**src/rtl/nyq_phase_ctrl.sv**
```systemverilog
// nyq_phase_ctrl: start/stop, back-pressure-aware phase source for the NYQ
// sampler. Sweeps phase 2^PHASE_W-1 down to 0 on a valid/ready handshake,
// repeats for a latched number of bursts (0 = continuous), then pulses Done.
// Optional macro NYQ_PHASE_MASK_EN adds a per-phase enable mask latched on
// start; disabled phases are skipped at zero cycle cost.
module nyq_phase_ctrl #(
  parameter int BURST_W = 8,
  parameter int PHASE_W = 3
) (
  input  logic               Clk_CI,
  input  logic               Rst_RI,
  input  logic               Start_SI,
  input  logic               Abort_SI,
  input  logic [BURST_W-1:0] Burst_Len_DI,
`ifdef NYQ_PHASE_MASK_EN
  input  logic [2**PHASE_W-1:0] Phase_Mask_DI,
`endif
  output logic [PHASE_W-1:0] Phase_DO,
  output logic               Phase_Valid_SO,
  input  logic               Phase_Ready_SI,
  output logic               Sweep_Done_SO,
  output logic               Busy_SO,
  output logic               Done_SO
);

  localparam int NPH = 2**PHASE_W;

  typedef enum logic [1:0] {IDLE, RUN, DONE} state_e;

  state_e state_q, state_d;

  logic [PHASE_W-1:0] phase_q, phase_d;
  logic               valid_q, valid_d;
  logic               sweep_q, sweep_d;
  logic               busy_q, busy_d;
  logic               done_q, done_d;
  logic [BURST_W-1:0] cnt_q, cnt_d;
  logic [BURST_W-1:0] len_q, len_d;
  logic [BURST_W-1:0] cnt_inc;

  logic [NPH-1:0] mask_in;
  logic [NPH-1:0] mask_q;
`ifdef NYQ_PHASE_MASK_EN
  logic [NPH-1:0] mask_d;
  assign mask_in = Phase_Mask_DI;
`else
  // Without the mask every phase is enabled; the skip logic folds away.
  assign mask_in = '1;
  assign mask_q  = '1;
`endif

  // Highest set index of an enable vector (all-ones if none set).
  function automatic logic [PHASE_W-1:0] top_en(input logic [NPH-1:0] m);
    top_en = '1;
    for (int i = 0; i < NPH; i++)
      if (m[i]) top_en = PHASE_W'(i);
  endfunction

  // Enabled phases strictly below the current one; drives next-phase and
  // end-of-sweep detection.
  logic [NPH-1:0] below_m;
  genvar gi;
  generate
    for (gi = 0; gi < NPH; gi++) begin : g_below
      assign below_m[gi] = mask_q[gi] && (PHASE_W'(gi) < phase_q);
    end
  endgenerate

  logic               accept;
  logic               sweep_last;
  logic               final_sweep;
  logic               start_ok;
  logic [PHASE_W-1:0] next_ph;

  assign accept      = valid_q & Phase_Ready_SI;
  assign sweep_last  = ~|below_m;
  assign next_ph     = top_en(below_m);
  assign cnt_inc     = cnt_q + BURST_W'(1);
  assign final_sweep = (len_q != '0) && (cnt_inc == len_q);
  assign start_ok    = Start_SI & (|mask_in);

  // State register
  always_ff @(posedge Clk_CI) begin
    if (Rst_RI) state_q <= IDLE;
    else        state_q <= state_d;
  end

  // Next-state decode; abort wins over a simultaneous accept
  always_comb begin
    state_d = state_q;
    unique case (state_q)
      IDLE:    if (start_ok) state_d = RUN;
      RUN: begin
        if (Abort_SI)                                  state_d = IDLE;
        else if (accept && sweep_last && final_sweep)  state_d = DONE;
      end
      DONE:    state_d = IDLE;
      default: state_d = IDLE;
    endcase
  end

  // Next values of the registered outputs and sweep bookkeeping
  always_comb begin
    phase_d = phase_q;
    valid_d = valid_q;
    cnt_d   = cnt_q;
    len_d   = len_q;
`ifdef NYQ_PHASE_MASK_EN
    mask_d  = mask_q;
`endif
    sweep_d = 1'b0;
    busy_d  = (state_d == RUN) || (state_d == DONE);
    done_d  = (state_d == DONE);
    unique case (state_q)
      IDLE: begin
        if (start_ok) begin
          len_d   = Burst_Len_DI;
          cnt_d   = '0;
`ifdef NYQ_PHASE_MASK_EN
          mask_d  = mask_in;
`endif
          phase_d = top_en(mask_in);
          valid_d = 1'b1;
        end
      end
      RUN: begin
        if (Abort_SI) begin
          phase_d = '1;
          valid_d = 1'b0;
        end else if (accept) begin
          if (sweep_last) begin
            cnt_d   = cnt_inc;
            sweep_d = 1'b1;
            if (final_sweep) begin
              phase_d = '1;
              valid_d = 1'b0;
            end else begin
              // Back-to-back sweeps: restart with no bubble
              phase_d = top_en(mask_q);
            end
          end else begin
            phase_d = next_ph;
          end
        end
      end
      DONE: begin
        phase_d = '1;
        valid_d = 1'b0;
      end
      default: begin
        phase_d = '1;
        valid_d = 1'b0;
      end
    endcase
  end

  // Output and datapath registers
  always_ff @(posedge Clk_CI) begin
    if (Rst_RI) begin
      phase_q <= '1;
      valid_q <= 1'b0;
      sweep_q <= 1'b0;
      busy_q  <= 1'b0;
      done_q  <= 1'b0;
      cnt_q   <= '0;
      len_q   <= '0;
    end else begin
      phase_q <= phase_d;
      valid_q <= valid_d;
      sweep_q <= sweep_d;
      busy_q  <= busy_d;
      done_q  <= done_d;
      cnt_q   <= cnt_d;
      len_q   <= len_d;
    end
  end

`ifdef NYQ_PHASE_MASK_EN
  // Latched enable mask; reset to all-enabled so below_m is well defined
  always_ff @(posedge Clk_CI) begin
    if (Rst_RI) mask_q <= '1;
    else        mask_q <= mask_d;
  end
`endif

  assign Phase_DO       = phase_q;
  assign Phase_Valid_SO = valid_q;
  assign Sweep_Done_SO  = sweep_q;
  assign Busy_SO        = busy_q;
  assign Done_SO        = done_q;

endmodule

```
**config.mk**
```make
export PLATFORM = ihp-sg13g2
export DESIGN_NAME = nyq_phase_ctrl
export DESIGN_NICKNAME = d
export VERILOG_FILES = /design/src/rtl/nyq_phase_ctrl.sv
export SDC_FILE = /design/constraint.sdc
export NUM_CORES = 1
export LEC_CHECK = 0
export ABC_AREA = 1
export BUFFER_PORTS_ARGS = -buffer_cell sg13g2_buf_2
export CAP_MARGIN = 10
export CORE_MARGIN = 20
export CORE_UTILIZATION = 35
export CTS_BUF_LIST = sg13g2_buf_16
export CTS_CLUSTER_SIZE = 4
export DETAILED_ROUTE_END_ITERATION = 8
export GPL_ROUTABILITY_DRIVEN = 1
export SYNTH_ARGS = -nofsm -noshare
export SYNTH_HDL_FRONTEND = slang
export SYNTH_SLANG_ARGS = --single-unit
```
**constraint.sdc**
```tcl
create_clock -name Clk_CI -period 2.8 [get_ports Clk_CI]
set_input_delay 0.56 -clock Clk_CI [delete_from_list [all_inputs] [get_ports Clk_CI]]
set_output_delay 0.56 -clock Clk_CI [all_outputs]
set_load 0.02 [all_outputs]
```
## After elaboration in Yosys (flattened, before gate mapping)

Index checks and enable logic that the tools add are counted.

| word-level totals | value |
|---|---|
| flip-flop bits (word level) | 25 |
| latch bits | 0 |
| RAM bits | 0 |
| bits in read-only memories | 0 |
| memories | 0 |

| cells by class | value |
|---|---|
| add/subtract/negate cells | 1 |
| multipliers | 0 |
| divide/modulo/power cells | 0 |
| $lt $le $gt $ge | 7 |
| equal/unequal tests | 11 |
| shift operators | 0 |
| mux-type cells | 28 |
| bitwise operators | 3 |
| reductions and logical operators | 14 |

Operators with widths:

| operator | number |
|---|---|
| $mux W3 | 11 |
| $mux W8 | 4 |
| $pmux W8 S2 | 1 |
| $lt A3 B3 Y1 const A | 3 |
| $ne A3 B3 Y1 const B | 3 |
| $add A8 B1 Y8 const B | 1 |
| $eq A8 B8 Y1 | 1 |
| $ne A2 B2 Y1 const B | 4 |
| $reduce_bool A8 Y1 | 1 |
| $reduce_or A7 Y1 | 1 |
| $lt A1 B3 Y1 const A | 2 |
| $lt A2 B3 Y1 const A | 2 |
| $mux W1 | 6 |
| $mux W2 | 3 |
| $pmux W3 S2 | 1 |
| $reduce_and A5 Y1 | 1 |
| $eq A2 B1 Y1 const B | 2 |
| $pmux W2 S2 | 1 |
| $reduce_and A2 Y1 | 2 |
| $reduce_and A4 Y1 | 1 |
| $reduce_or A4 Y1 | 1 |
| $logic_and A1 B1 Y1 | 3 |
| $eq A2 B2 Y1 const B | 1 |
| $logic_not A2 Y1 | 1 |
| other kinds (6) | 7 |

## Depth between registers and ports, before layout

Gate-level depths: netlist of run 1.

| logic depth | value |
|---|---|
| word-level depth | 12 |
| depth in mapped cells | 13 |

## Worst setup path after synthesis of run 1

OpenSTA, ideal clock, no wires.

| timing path | value |
|---|---|
| path type | in2reg |
| start point | input Phase_Ready_SI |
| end point | register valid_q (netlist: Phase_Valid_SO) |
| setup time | 118 ps |
| arrival | 1277 ps |
| required time | 2682 ps |
| path slack | 1405 ps |
| stages on the path | 11 |
| path buffers | 0 |
| cells stage by stage | nand2_1 nor2_1 nand4_1 nor2_1 nand2_1 nor2_1 nand3_1 nand2_2 nand2_2 nand2_2 nand2_2 |

| between the ends | value |
|---|---|
| longest elaborated chain between the ends | 3 |

RTL lines:

| what | line | RTL |
|---|---|---|
| from (decl) | 20 | `input logic Phase_Ready_SI,` |
| $and A1 B1 Y1 | 75 | `assign accept = valid_q & Phase_Ready_SI;` |
| $ne A3 B3 Y1 (no line) | - |  |
| $reduce_and A4 Y1 (no line) | - |  |
| to (signal assigned) | 169 | `valid_q <= valid_d;` |
| to (decl) | 33 | `logic valid_q, valid_d;` |

Every way passes these cells.
A chain may end at the register's enable or synchronous reset.

## Worst setup path in the final report of run 1

Same ends and word-level chain as after synthesis.

==> reports/results.ini, run 1 <==
[status]
status = finished clean

[logic_synthesis]
synthTopCellsByArea = dfrbpq_1 47%, nand2_1 9.8%, a21oi_1 6.8%
synth_area_um2 = 2522
ys_ff_latch = 24
synth.avg_cell_area_um2 = 13.49
synth.distinct_cells = 22
yosysTopAreaCellShare = 0.4662
ys_warn_count = 1
syn_inst = 187
synth-seq-area-share = 0.4662
yosys.area.top_type = dfrbpq_1

[clocking]
path_clk_slew_ns = 0.02
cts_buffers = 5
clock_path_buffers = 2
postCtsResizedCells = 0
cts_tree = done
clk_latency_ns = 0.13
h-tree-depth = 2
clockRootBuffer = buf_16
cts_hold_buf = 0
clock-sinks = 24
cts_setup_buffers = 0

[timing]
drv_fanout = 0
hold_viol_final = 0
max_freq_ghz = 0.7026
relSlewSlack = 0.9020
drv_slew = 0
skew_ns = 0.001307
period_share = 0.5083
fin_crit_ns = 1.423
rsz0062_at_grt = no
setup_viol = 0
setup_tns_ns = 0
max_slew.worst_pin.slew_ns = 0.2457
setup_ws_ns = 1.377

[routing]
via_per_inst = 5.364
finalWirelength_um = 4481
antenna_left = 0
first_iter_violations = 52
wire_per_inst_um = 18.99
drt-pass1-iter-count = 4
vias = 1266
drc_errors = 0

[placed_design]
pre_cts_ws_ns = 1.247
dpl.hpwl_um = 3609
gp_congestion = 0.4895
io_buffers = 19

[global_route]
antenna_found_initial = 0
grt-ovfl-total = 0
grt_max_degree = 9
grt_pass1_wl_um = 7538
grt_pass1_vias = 1294
grtUsageTotal = 0.04349

[layout]
fin_nets = 251
area.growth.synth_to_final_pct = 23.02
diodes = 0
drive_above_1_share = 0.1398

[floorplan]
rows = 21
taps = 0
core_area_um2 = 6706
io_pins = 20
design.die.area_um2 = 15600
fp.dieH_um = 124.9
die_x_um = 124.9
start_util = 0.3761

[hold_path]
holdCritPathClass = reg2reg

[setup_path]
cp-start-kind = input pin
end_kind = register
critical_path_required_ns = 2.82
crit_fanout = 4
cp_cell_sequence = buf_2 > nand2_1 > nor2_1 > nand4_1 > nor2_1 > nand2_1 > nor2_1 > nand3_1 > nand2_2 > nand2_2 > nand2_2 > nand2_2
crit_buf_inv = 1
max_stage_delay_ns = 0.16
cp.arrival_ns = 1.44
crit_top_cell = nand2_2
criticalPathCategory = in2reg
slowest_stage = nor2_1
cpLargestDelayFamily = simple AND/OR/NAND/NOR gates

[flow_run]
cap_viol_max_count = 0

[power_and_ir_drop]
p_per_area_nw_per_um2 = 292.9
p_leak_nw = 235.3
ir_worst_vdd_uv = 3018

[report_power, final]
group / internal [mW] / switching, mW
combinational: 0.0231 / 0.0423
clock: 0.260 / 0.100
sequential: 0.476 / 0.00683
[placed cells by master (no fill, tap or decap), types with 3 or more instances in the layout]
cell	n
nand4_1	4
nand2_2	7
dfrbpq_1	24
nand2_1	34
nor2b_1	3
nand2b_1	3
buf_1	5
xnor2_1	4
nor2_1	23
nand3_1	12
o21ai_1	15
inv_1	25
tiehi	24
a21oi_1	19
buf_2	19
buf_16	5
[cells in the mapped netlist, drive strengths merged]
master  count
a21o        1
a21oi      19
a22oi       2
and3        1
buf         3
dfrbpq     24
inv        25
nand2      41
nand2b      3
nand3      12
nand3b      1
nand4       4
nor2       24
nor2b       3
nor3        2
nor4        2
o21ai      15
tiehi       1
xnor2       4
[cell families after synthesis]
group / Yosys count / synth area share
compound gates: 37 / 0.1359
flops: 24 / 0.4662
xor+xnor: 4 / 0.02302
simple gates: 93 / 0.3094
buf+inv: 28 / 0.06259
other cells: 1 / 0.002878
[metrics by stage]
stage	cells	hold WS (ns)	util	instance area (um^2)	power, mW
after CTS	236	0.3272	0.4627	3103	0.9152
after global placement	231	0.3112	0.4288	2876	0.5510
after detailed placement	231	0.3207	0.4288	2876	0.5511
final	236	0.3216	0.4627	3103	0.9087
after floorplan	210	0.2917	-	2689	0.5285
after global routing	236	0.3435	0.4627	3103	0.9395
[final timing paths]
kind                        from              to  slack [ns]  cells past startpoint
hold reg to reg         cnt_q[2]        cnt_q[2]        0.32                      2
setup reg to reg        cnt_q[0]  Phase_Valid_SO        1.40                     12
setup / recovery  Phase_Ready_SI  Phase_Valid_SO        1.38                     12
hold / removal          cnt_q[2]        cnt_q[2]        0.32                      2
[worst register-to-register path, stage delays in order, from the launching register on]
cell and delay (ns):
dfrbpq_1 0.22, nand3_1 0.17, nor3_2 0.20, nand3_1 0.18
nand2b_1 0.10, nand2_2 0.07, nand2_1 0.05, nand2_1 0.05
nand3_1 0.06, nand2_2 0.06, nand2_2 0.04, nand2_2 0.05
nand2_2 0.03
[cell type report]
| type | count | area, um^2 |
|---|---|---|
| Clock buffer | 5 | 226.8 |
| Fill cell | 429 | 3603 |
| Inverter | 25 | 136.1 |
| Multi-Input combinational cell | 134 | 1181 |
| Sequential cell | 24 | 1176 |
| Tie cell | 24 | 174.2 |
| Timing Repair Buffer | 24 | 208.7 |
[routing by layer]
metal   up-vias  global-route usage  part of all wire  routed length [um]
Metal2      543              0.1102              0.54                2405
Metal1      704                   -                 -                   -
Metal3       19             0.06895              0.44                1982
Metal5        -                   0                 0                   0
Metal4        0                   0             0.021                  94
[flip-flops by register name (all words and copies together) (netlist names)]
signal          cells
cnt_q               8
len_q               8
Phase_DO            3
Busy_SO             1
Done_SO             1
Phase_Valid_SO      1
Sweep_Done_SO       1
state_q             1
(Power assumes the default switching activity.)
==> inputs of run 2 (changes only) <==
- clock period: 2.8 -> 1.45 ns (I/O delays scaled with it)
==> reports/results.ini, run 2 (synthesis gave the netlist of run 1 again) <==
[setup_path]
regToRegSetupSlack_ns = 0.16  ; was 1.40 ns
max_stage_delay_ns = 0.20  ; was 0.16 ns
cp_cell_sequence = nand3_1 > nor3_2 > nand3_1 > nand3_1 > nand2_1 > nor2_1 > nand3_1 > nand2_2 > nand2_2 > nand2_2 > nand2_2  ; was buf_2 > nand2_1 > nor2_1 > nand4_1 > nor2_1 > nand2_1 > nor2_1 > nand3_1 > nand2_2 > nand2_2 > nand2_2 > nand2_2
crit_fanout = 5  ; was 4
crit_buf_inv = 0  ; was 1
cp-start-kind = register  ; was input pin
regToRegStartpoint = cnt_q[1]  ; was cnt_q[0]
cp.arrival_ns = 1.31  ; was 1.44 ns
slowest_stage = dfrbpq_2  ; was nor2_1
cpLargestDelayFamily = simple AND/OR/NAND/NOR gates  ; unchanged
criticalPathCategory = reg2reg  ; was in2reg
end_kind = register  ; unchanged
worstRegToRegCells = 11  ; was 12
r2r_end = Phase_Valid_SO  ; unchanged
critical_path_required_ns = 1.47  ; was 2.82 ns

[clocking]
clk_latency_ns = 0.13  ; about the same
path_clk_slew_ns = 0.02  ; about the same
clock_path_buffers = 2  ; unchanged
clock-sinks = 24  ; unchanged
h-tree-depth = 2  ; unchanged
cts_hold_buf = 0  ; unchanged
clockRootBuffer = buf_16  ; unchanged
cts_buffers = 5  ; unchanged
cts_tree = done  ; unchanged

[floorplan]
start_util = 0.3761  ; unchanged
design.die.area_um2 = 15600  ; unchanged
rows = 21  ; unchanged
taps = 0  ; unchanged
io_pins = 20  ; unchanged
die_x_um = 124.9  ; unchanged
core_area_um2 = 6706  ; unchanged
fp.dieH_um = 124.9  ; unchanged

[timing]
relSlewSlack = 0.9287  ; was 0.9020
setup_tns_ns = 0  ; unchanged
drv_fanout = 0  ; unchanged
setup_viol = 0  ; unchanged
max_freq_ghz = 0.7729
hold_ws_ns = 0.3183  ; was 0.3216 ns
rsz0062_at_grt = no  ; unchanged
max_slew.worst_pin.slew_ns = 0.1789  ; was 0.2457 ns
setup_ws_ns = 0.1562  ; was 1.377 ns
hold_viol_final = 0  ; unchanged
period_share = 0.8923
fin_crit_ns = 1.294
drv_slew = 0  ; unchanged
skew_ns = 0.002868  ; was 0.001307 ns

[routing]
metal2Wirelength_um = 2305  ; was 2405 um
finalWirelength_um = 4325  ; was 4481 um
drt-pass1-iter-count = 4  ; unchanged
routed-wl-metal4_um = 82  ; was 94 um
antenna_left = 0  ; unchanged
vias = 1262  ; was 1266
via_per_inst = 5.280  ; was 5.364
metal3_length_um = 1937  ; was 1982 um
drc_errors = 0  ; unchanged
wire_per_inst_um = 18.10  ; was 18.99 um
routed.top_layer = Metal4  ; unchanged
first_iter_violations = 68  ; was 52

[placed_design]
dpl.hpwl_um = 3587  ; was 3609 um
gp_congestion = 0.4887  ; was 0.4895
place_area_um2 = 2890  ; was 2876 um^2
pre_cts_ws_ns = 0.1084  ; was 1.247 ns
io_buffers = 19  ; unchanged

[flow_run]
cap_viol_max_count = 0  ; unchanged

[global_route]
grt_max_degree = 9  ; unchanged
grtUsageTotal = 0.04142  ; was 0.04349
grt_pass1_vias = 1283  ; was 1294
grt-ovfl-total = 0  ; unchanged
antenna_found_initial = 0  ; unchanged
grt_pass1_wl_um = 7308  ; was 7538 um

[layout]
diodes = 0  ; unchanged
drive_above_1_share = 0.1506  ; was 0.1398
stdcell_area_um2 = 3130  ; was 3103 um^2
layout_common_cells = 34 x nand2_1, 25 x inv_1, 24 x tiehi, 23 x nor2_1, 21 x dfrbpq_1  ; was 34 x nand2_1, 25 x inv_1, 24 x dfrbpq_1, 24 x tiehi, 23 x nor2_1
area.growth.synth_to_final_pct = 24.10  ; was 23.02%
layout_commonest_cell = nand2_1  ; unchanged
fill_cells = 415  ; was 429
fin_nets = 254  ; was 251
post-route-util = 0.4667  ; was 0.4627

[power_and_ir_drop]
ir_worst_vdd_uv = 5046  ; was 3018 uV
p_per_area_nw_per_um2 = 559.7  ; was 292.9 nW/um^2
p_leak_nw = 236.6  ; was 235.3 nW

[hold_path]
holdCritPathClass = reg2reg  ; unchanged
whs_path_depth = 2  ; unchanged
hold_end = cnt_q[2]  ; unchanged
holdCritStartpoint = cnt_q[2]  ; unchanged

[status]
status = finished clean  ; unchanged

run 2: cell types whose count changed in the layout (fill, tap and decap cells not counted), sizes merged:
cell,before,now
buf,29,32
run 2: routing by layer:
metal / track usage / vias up
Metal1: - / 708
Metal2: 0.1048 / 532
Metal3: 0.06577 / 22
Metal4: 0 / 0
Metal5: 0 / -
run 2: worst min-delay path, stage by stage (launching register included):
cell      delay [ns]
dfrbpq_2        0.19
nand2_1         0.04
a21oi_1         0.05
run 2: how the worst max path moves through the flow:
stage,start,to,slack [ns],cells after the start
2_1_floorplan,cnt_q[0],Phase_Valid_SO,0.25,11
3_3_place_gp,cnt_q[0],Phase_Valid_SO,0.11,11
3_5_place_dp,cnt_q[0],Phase_Valid_SO,0.11,11
4_1_cts,cnt_q[0],Phase_Valid_SO,0.11,11
5_1_grt,cnt_q[0],Phase_Valid_SO,0.009,11
6_report,cnt_q[1],Phase_Valid_SO,0.16,11
run 2: metrics by stage:
| stage | total power, mW | instances |
|---|---|---|
| 2_1_floorplan | 1.020 | 210 |
| 3_3_place_gp | 1.064 | 233 |
| 3_5_place_dp | 1.064 | 233 |
| 4_1_cts | 1.764 | 238 |
| 5_1_grt | 1.804 | 239 |
| 6_report | 1.752 | 239 |
run 2: repair_timing:
action,4_1_cts,5_1_grt
setup endpoints to repair,0,3
resized for setup,0,3
setup buffers,0,1
run 2: layout make-up:
| cell class | count | area, um^2 | area share |
|---|---|---|---|
| Tie cell | 24 | 174.2 | 0.05565 |
| Multi-Input combinational cell | 134 | 1181 | 0.3774 |
| Timing Repair Buffer | 27 | 230.4 | 0.07362 |
| Inverter | 25 | 136.1 | 0.04348 |
| Clock buffer | 5 | 226.8 | 0.07246 |
| Sequential cell | 24 | 1181 | 0.3774 |
run 2: report_power, final:
part / total (mW) / internal [mW] / switching, mW
registers: 0.933 / 0.920 / 0.0128
clock network: 0.693 / 0.502 / 0.191
logic: 0.126 / 0.0449 / 0.0806
total: 1.75 / 1.47 / 0.285
==> inputs of run 3 (changes only) <==
- CORE_ASPECT_RATIO: unset -> 0.9
- CORE_UTILIZATION: 35 -> 25
==> reports/results.ini, run 3 (synthesis gave the netlist of run 1 again) <==
[setup_path]
cp.arrival_ns = 1.33  ; was 1.31 ns
max_stage_delay_ns = 0.22  ; was 0.20 ns
r2r_end = Phase_Valid_SO  ; unchanged
path_depth = 11  ; unchanged
cpLargestDelayFamily = simple AND/OR/NAND/NOR gates  ; unchanged
cp-startpoint = cnt_q[1]  ; unchanged
critical_path_required_ns = 1.47  ; about the same
crit_buf_inv = 0  ; unchanged
slowest_stage = dfrbpq_1  ; was dfrbpq_2
regToRegSetupSlack_ns = 0.14  ; was 0.16 ns
end_kind = register  ; unchanged
worstRegToRegCells = 11  ; unchanged
regToRegStartpoint = cnt_q[1]  ; unchanged
cp-start-kind = register  ; unchanged
cp_cell_sequence = nand3_1 > nor3_2 > nand3_1 > nand2b_1 > nand3_1 > nand2_1 > nand3_1 > nand2_2 > nand2_2 > nand2_2 > nand2_2  ; was nand3_1 > nor3_2 > nand3_1 > nand3_1 > nand2_1 > nor2_1 > nand3_1 > nand2_2 > nand2_2 > nand2_2 > nand2_2
crit_path_end = Phase_Valid_SO  ; unchanged
criticalPathCategory = reg2reg  ; unchanged
crit_fanout = 6  ; was 5

[timing]
relSlewSlack = 0.9194  ; was 0.9287
hold_viol_final = 0  ; unchanged
max_slew.worst_pin.slew_ns = 0.2021  ; was 0.1789 ns
drv_fanout = 0  ; unchanged
setup_ws_ns = 0.1379  ; was 0.1562 ns
hold_ws_ns = 0.3205  ; was 0.3183 ns
setup_tns_ns = 0  ; unchanged
skew_ns = 0.001246  ; was 0.002868 ns
rsz0062_at_grt = no  ; unchanged
setup_viol = 0  ; unchanged
period_share = 0.9049  ; was 0.8923
fin_crit_ns = 1.312  ; was 1.294 ns
max_freq_ghz = 0.7621  ; was 0.7729 GHz
drv_slew = 0  ; unchanged

[power_and_ir_drop]
p_comb_frac = 0.072  ; about the same
ir_worst_vdd_uv = 8322  ; was 5046 uV
swShare = 0.1610  ; was 0.1625
p_seq_frac = 0.533  ; about the same
netSwitchingPower_uw = 281.5  ; was 284.7 uW
p_leak_nw = 409.6  ; was 236.6 nW
p_per_area_nw_per_um2 = 556.6  ; was 559.7 nW/um^2
finalPower_mw = 1.748  ; was 1.752 mW
power.internal_mw = 1.466  ; was 1.467 mW
p_clk_frac = 0.395  ; was 0.396

[floorplan]
design.die.area_um2 = 19730  ; was 15600 um^2
die_x_um = 145.9  ; was 124.9 um
taps = 0  ; unchanged
fp.dieH_um = 135.3  ; was 124.9 um
start_util = 0.2633  ; was 0.3761
rows = 24  ; was 21
io_pins = 20  ; unchanged
core_area_um2 = 9580  ; was 6706 um^2

[clocking]
clk_latency_ns = 0.13  ; about the same
clockRootBuffer = buf_16  ; unchanged
clock-sinks = 24  ; unchanged
clock_path_buffers = 2  ; unchanged
cts_hold_buf = 0  ; unchanged
cts_tree = done  ; unchanged
path_clk_slew_ns = 0.02  ; about the same
cts_buffers = 5  ; unchanged
h-tree-depth = 2  ; unchanged

[routing]
finalWirelength_um = 4511  ; was 4325 um
antenna_left = 0  ; unchanged
first_iter_violations = 25  ; was 68
drt-pass1-iter-count = 4  ; unchanged
via_per_inst = 5.180  ; was 5.280
wire_per_inst_um = 18.87  ; was 18.10 um
drc_errors = 0  ; unchanged
vias = 1238  ; was 1262

[global_route]
grt_pass1_vias = 1321  ; was 1283
grt-ovfl-total = 0  ; unchanged
grt_pass1_wl_um = 7452  ; was 7308 um
antenna_found_initial = 0  ; unchanged
grtUsageTotal = 0.03357  ; was 0.04142
grt_max_degree = 9  ; unchanged

[placed_design]
dpl.hpwl_um = 3750  ; was 3587 um
place_area_um2 = 2898  ; was 2890 um^2
gp_congestion = 0.4838  ; was 0.4887
io_buffers = 19  ; unchanged
pre_cts_ws_ns = 0.07456  ; was 0.1084 ns

[layout]
fill_cells = 666  ; was 415
fin_nets = 254  ; unchanged
stdcell_area_um2 = 3141  ; was 3130 um^2
layout_commonest_cell = nand2_1  ; unchanged
layout_common_cells = 34 x nand2_1, 25 x inv_1, 24 x dfrbpq_1, 24 x tiehi, 20 x nor2_1  ; was 34 x nand2_1, 25 x inv_1, 24 x tiehi, 23 x nor2_1, 21 x dfrbpq_1
area.growth.synth_to_final_pct = 24.53  ; was 24.10%
diodes = 0  ; unchanged
drive_above_1_share = 0.1548  ; was 0.1506

[flow_run]
cap_viol_max_count = 0  ; unchanged

[status]
status = finished clean  ; unchanged

[hold_path]
holdCritPathClass = reg2reg  ; unchanged
holdCritStartpoint = cnt_q[7]  ; was cnt_q[2]

-- run 3: cell types whose count changed in the layout (fill, tap and decap cells not counted) --
cell | before | now
a21oi_1 | 19 | 18
a21oi_2 | 0 | 1
dfrbpq_1 | 21 | 24
dfrbpq_2 | 3 | 0
nor2_1 | 23 | 20
nor2_2 | 1 | 4
-- run 3: metal layers --
metal / part of all wire / global-route usage / wire (um) / up-vias
Metal5: 0 / 0 / 0 / -
Metal4: 0.0058 / 0 / 26 / 0
Metal3: 0.47 / 0.05634 / 2107 / 4
Metal2: 0.53 / 0.08128 / 2377 / 523
Metal1: - / - / - / 711
-- run 3: how the worst min path moves through the flow --
stage,to,slack (ns),depth (start not counted)
after floorplan,cnt_q[7],0.29,2
after global placement,cnt_q[7],0.31,2
after detailed placement,cnt_q[7],0.32,2
after CTS,cnt_q[7],0.33,2
after global routing,cnt_q[7],0.35,2
final,cnt_q[7],0.32,2
-- run 3: power by group through the flow --
stage | registers [mW] | clock network (mW) | logic, mW
2_1_floorplan | 0.939 | 0 | 0.0814
3_3_place_gp | 0.937 | 0 | 0.125
3_5_place_dp | 0.938 | 0 | 0.126
4_1_cts | 0.932 | 0.708 | 0.126
5_1_grt | 0.934 | 0.732 | 0.144
6_report | 0.932 | 0.691 | 0.125
-- run 3: repair_timing --
| action | in CTS | in global routing |
|---|---|---|
| setup buffers | 0 | 0 |
| resized for setup | 0 | 4 |
| setup endpoints to repair | 0 | 3 |
-- run 3: worst register-to-register path, stage by stage (launching register included) --
cell,delay [ns]
dfrbpq_1,0.22
nand3_1,0.12
nor3_2,0.19
nand3_1,0.18
nand2b_1,0.10
nand3_1,0.08
nand2_1,0.05
nand3_1,0.10
nand2_2,0.05
nand2_2,0.05
nand2_2,0.03
nand2_2,0.03
-- run 3: cell type report --
type	count	area (um^2)	area share
clock buffers	5	226.8	0.07221
inverters	25	136.1	0.04333
multi-input cells	134	1198	0.3813
flip-flops and latches	24	1176	0.3743
tie cells	24	174.2	0.05546
repair buffers	27	230.4	0.07337
-- run 3: stage by stage --
step                  util  cells
global placement    0.3025    234
detailed placement  0.3025    234
finish              0.3278    239
CTS                 0.3261    239
floorplan                -    210
global route        0.3278    239
